$ cat src/rtl/eop_timed_detect.sv
// USB full/low-speed end-of-packet detector: synchronizes D+/D-, times SE0 and
// trailing J periods, and reports completed EOPs, malformed EOPs and bus reset.
module eop_timed_detect #(
  parameter int SYNC_STAGES  = 2,
  parameter int SE0_MIN      = 8,
  parameter int J_MIN        = 8,
  parameter int RESET_CYCLES = 240
) (
  input  logic       clk,
  input  logic       n_rst,
  input  logic       d_plus,
  input  logic       d_minus,
  output logic [1:0] line_state,
  output logic       se0,
  output logic       eop,
  output logic       eop_err,
  output logic       usb_reset
);

  localparam int CNT_W = $clog2(RESET_CYCLES + 1);
  localparam logic [CNT_W-1:0] SE0_MIN_C   = CNT_W'(SE0_MIN);
  localparam logic [CNT_W-1:0] RESET_C     = CNT_W'(RESET_CYCLES);
  localparam logic [CNT_W-1:0] CNT_ONE     = CNT_W'(1);
  localparam logic [1:0]       LS_SE0      = 2'b00;
  localparam logic [1:0]       LS_J        = 2'b01;

  typedef enum logic [1:0] {
    IDLE,
    SE0_CNT,
    J_CNT
  } state_e;

  logic [SYNC_STAGES-1:0] dp_sync_q, dp_sync_d;
  logic [SYNC_STAGES-1:0] dm_sync_q, dm_sync_d;
  state_e                 state_q, state_d;
  logic [CNT_W-1:0]       cnt_q, cnt_d;
  logic                   eop_q, eop_d;
  logic                   eop_err_q, eop_err_d;
  logic                   usb_reset_q, usb_reset_d;
  logic                   line_j;

  assign line_state = {dm_sync_q[SYNC_STAGES-1], dp_sync_q[SYNC_STAGES-1]};
  assign se0        = (line_state == LS_SE0);
  assign line_j     = (line_state == LS_J);
  assign eop        = eop_q;
  assign eop_err    = eop_err_q;
  assign usb_reset  = usb_reset_q;

  // Pins enter at bit 0 and leave at the top bit, SYNC_STAGES edges later.
  always_comb begin
    dp_sync_d = {dp_sync_q[SYNC_STAGES-2:0], d_plus};
    dm_sync_d = {dm_sync_q[SYNC_STAGES-2:0], d_minus};
  end

  always_comb begin
    // NOTE: every output of this block gets a default first so no path can infer a latch.
    state_d     = state_q;
    cnt_d       = cnt_q;
    eop_d       = 1'b0;
    eop_err_d   = 1'b0;
    usb_reset_d = usb_reset_q;

    unique case (state_q)
      IDLE: begin
        usb_reset_d = 1'b0;
        if (se0) begin
          state_d = SE0_CNT;
          cnt_d   = CNT_ONE;
        end
      end

      SE0_CNT: begin
        if (se0) begin
          cnt_d       = (cnt_q == RESET_C) ? cnt_q : cnt_q + CNT_ONE;
          usb_reset_d = (cnt_d == RESET_C);
        end else begin
          state_d     = IDLE;
          cnt_d       = '0;
          usb_reset_d = 1'b0;
          // Leaving a bus reset is silent; otherwise a long enough SE0 decides the pulse.
          if (!usb_reset_q && cnt_q >= SE0_MIN_C) begin
            if (!line_j) begin
              eop_err_d = 1'b1;
            end else if (J_MIN == 1) begin
              eop_d = 1'b1;
            end else begin
              state_d = J_CNT;
              cnt_d   = CNT_ONE;
            end
          end
        end
      end

      J_CNT: begin
        if (line_j) begin
          if (32'(cnt_q) >= J_MIN - 1) begin
            eop_d   = 1'b1;
            state_d = IDLE;
            cnt_d   = '0;
          end else begin
            cnt_d = cnt_q + CNT_ONE;
          end
        end else begin
          // An SE0 here only ends this EOP; the next SE0 period starts from IDLE.
          eop_err_d = 1'b1;
          state_d   = IDLE;
          cnt_d     = '0;
        end
      end

      default: begin
        state_d = IDLE;
        cnt_d   = '0;
      end
    endcase
  end

  always_ff @(posedge clk) begin
    // NOTE: sequential state uses non-blocking assignments only, so every flop sees pre-edge values.
    if (!n_rst) begin
      // NOTE: synchronizers reset to the idle J level so no phantom SE0 follows reset.
      dp_sync_q   <= '1;
      dm_sync_q   <= '0;
      state_q     <= IDLE;
      cnt_q       <= '0;
      eop_q       <= 1'b0;
      eop_err_q   <= 1'b0;
      usb_reset_q <= 1'b0;
    end else begin
      dp_sync_q   <= dp_sync_d;
      dm_sync_q   <= dm_sync_d;
      state_q     <= state_d;
      cnt_q       <= cnt_d;
      eop_q       <= eop_d;
      eop_err_q   <= eop_err_d;
      usb_reset_q <= usb_reset_d;
    end
  end

endmodule
$ cat config.mk
export PLATFORM = asap7
export DESIGN_NAME = eop_timed_detect
export DESIGN_NICKNAME = d
export VERILOG_FILES = /design/src/rtl/eop_timed_detect.sv
export SDC_FILE = /design/constraint.sdc
export NUM_CORES = 1
export LEC_CHECK = 0
export BUFFER_PORTS_ARGS = -buffer_cell BUFx2_ASAP7_75t_R
export CORE_MARGIN = 1.5
export CORE_UTILIZATION = 25
export CORNER = BC
export CTS_BUF_LIST = BUFx16f_ASAP7_75t_R
export DETAILED_ROUTE_END_ITERATION = 7
export GPL_TIMING_DRIVEN = 0
export PLACE_DENSITY = 0.53
export SLEW_MARGIN = 20
export SYNTH_ARGS = -nofsm -noshare
export SYNTH_HDL_FRONTEND = slang
export SYNTH_SLANG_ARGS = --single-unit
$ cat constraint.sdc
# times in ps, capacitances in fF
create_clock -name clk -period 450 [get_ports clk]
set_clock_uncertainty 20 [all_clocks]
set_input_delay 90 -clock clk [delete_from_list [all_inputs] [get_ports clk]]
set_output_delay 90 -clock clk [all_outputs]
set_load 2 [all_outputs]
==> results.md <==
* Arrival time worst endpoint at about 140 ps
* Routed Antenna Nets at 0
* Largest net degree at the start of global routing at 12
* Final-layout fill cell count at between 200 and 250
* Critical path type: reg -> out
* Status: finished, final reports clean
* Setup bufs post-CTS at 0
* Post-DP HPWL at 178 um
* Synthesized area at roughly 13 um^2
* Post-synth top area share at 0.372
* Skew-Pair Late Insertion Delay at 28 ps
* CP max FO at 7
* Port bufs at 9
* Fmax at 4020 MHz
* Horiz. Die Dim at 10.3 um
* Pre-antenna DRT Iters at 2
* Leakage Power at 11.5 nW
* DIE AREA at 106 um^2
* Peak supply drop at 2760 uV
* Clk slew on worst S/H paths at 8 ps
* Final hold vios at 0
* Hold_buf cts at 0
* CTS tree: built
* Crit start category: flop
* PnR worst setup slack at 201 ps
* Async SR Flop Fraction at 0
* Root Driver: BUFx16f
* Yosys top cell by area: DFFHQNx1
* Vias in the first global route at 869
* RSZ-0062 raised after global routing: false
* Synth top cells by count: 17 x DFFHQNx1, 17 x INVx1, 10 x AND2x2
* Initial Util at 0.262
* Clk buf depth at 2
* Gates resized, CTS repair at 0
* GP Congestion at 0.506
* Slew HR at 0.855
* Yosys cell types at 30
* Vias/cell at around 5.2
* Area Growth Syn to Fin at 25.9%
* Ys flop type: DFFHQNx1
* # clock sinks at 17
* Final min period at 249 ps
* Worst reg-to-reg setup slack at 256 ps
* Worst hold slack at 11.2 ps
* Final Max Slew Viols at 0
* # DRC at 0
* Worst Tran Pin Value at 46.3 ps
* Maximum Capacitance Violations at 0
* H-Tree Depth at 1
* Nets at between 100 and 150
* Min-delay worst type: reg -> reg
* Share of cells above drive strength 1 at 0.408
* CTS Buf Count at 3
* Total track usage at 0.0280
* Period utilization at 0.553
* # diodes at 0
* Initial drt markers at 27
* Sequential area share after synthesis at 0.372
* Critical path required time at 340 ps
* Drt total wl at 230 um
* Gr ovfl total at 0
* Placement Rows at 26
* Endpoints failing setup at 0
* Dpl ws at 232 ps
* Net Count, Synth at 111
* Synth area leaders: DFFHQNx1 37%, AND2x2 6.6%, INVx1 5.6%
* Via Count at 890
* Die Y at between 10 and 15 um
* Area of the core at 50.8 um^2
* Number of synthesized register bits at 17
* Mean post-synth cell area at around 0.12 um^2
* Synth Instances at 107
* Setup TNS at 0 ps
* Critical path endpoint category: primary output
* P per Cell Area at 10,400 nW/um^2
* Number of I/O pins at 10
* Ys Warns at 1
* First-pass GRT wire length at 389 um
* WL per Instance at 1.34 um
==> power breakdown <==
group          total (mW)  leakage (nW)  internal [mW]  switching [mW]
combinational     0.00835          7.44        0.00412         0.00422
sequential         0.0595          2.73         0.0585         0.00104
clock               0.107          1.30         0.0808          0.0262
total               0.175          11.5          0.143          0.0315
==> flip-flops by register name (all words and copies together), names as in the netlist <==
signal and cells:
cnt_q 8, dm_sync_q 2, dp_sync_q 2, state_q 2, eop 1, eop_err 1, usb_reset 1
==> area by class of cell <==
| cell class | instances | area [um^2] | share of cell area |
|---|---|---|---|
| Tap cell | 52 | 1.52 | 0.0904 |
| Inverter | 18 | 0.816 | 0.0487 |
| Timing Repair Buffer | 9 | 0.656 | 0.0391 |
| Clock buffer | 4 | 1.28 | 0.0765 |
| Sequential cell | 17 | 4.96 | 0.295 |
| Buffer | 6 | 0.656 | 0.0391 |
| Multi-Input combinational cell | 66 | 6.90 | 0.411 |
==> worst max-delay path, cell delays in order (launching register included) <==
cell and delay, ps:
DFFHQNx1 46, NAND2x1 32, INVx1 13, BUFx2 18
==> kinds of logic (layout without fill, tap and decap cells) <==
| logic type | after synthesis | count (layout) | synth area share |
|---|---|---|---|
| AO/OA/AOI/OAI | 23 | 23 | 0.181 |
| XOR/XNOR | 2 | 2 | 0.0241 |
| buffers and inverters | 24 | 37 | 0.111 |
| flip-flops | 17 | 17 | 0.372 |
| AND/OR/NAND/NOR | 41 | 41 | 0.313 |
==> per-stage QoR <==
step                      cells  utilization  total power [mW]  instance area (um^2)
after global routing        172        0.330             0.178                  16.8
final                       172        0.330             0.175                  16.8
after detailed placement    168        0.305            0.0692                  15.5
after floorplan             107            -            0.0672                  13.3
after CTS                   172        0.330             0.175                  16.8
after global placement      168        0.305            0.0692                  15.5
==> per-layer routing <==
layer  wire length, um  GRT usage
M5                   6     0.0127
M6                   0          0
M7                   0          0
M3                 105     0.0511
M2                 107     0.0621
M4                  11     0.0108
==> placed cells by master, fill, tap and decap left out, drive strengths merged <==
| cell type | n |
|---|---|
| OR5 | 1 |
| AOI21 | 1 |
| XOR2 | 1 |
| BUF | 19 |
| NAND3 | 1 |
| OR2 | 2 |
| OA211 | 3 |
| NAND2 | 4 |
| AND3 | 6 |
| OR4 | 1 |
| AO22 | 1 |
| XNOR2 | 1 |
| NOR2 | 3 |
| OA21 | 6 |
| NOR3 | 1 |
| DFFHQN | 17 |
| AND5 | 2 |
| OAI21 | 1 |
| AO221 | 1 |
| AND4 | 8 |
| AND2 | 10 |
| AO32 | 1 |
| AO21 | 9 |
| INV | 18 |
| OR3 | 2 |
==> path summary, 6_finish.rpt <==
| kind | startpoint | end | depth (start not counted) |
|---|---|---|---|
| worst max-delay path | dm_sync_q[1]$_SDFF_PN0_ | se0 | 3 |
| worst min-delay path | dp_sync_q[0]$_SDFF_PN1_ | dp_sync_q[1]$_SDFF_PN1_ | 1 |
| worst max register to register | cnt_q[6]$_SDFFE_PN0P_ | cnt_q[1]$_SDFFE_PN0P_ | 5 |
| worst min register to register | dp_sync_q[0]$_SDFF_PN1_ | dp_sync_q[1]$_SDFF_PN1_ | 1 |
(Power assumes the default switching activity.)
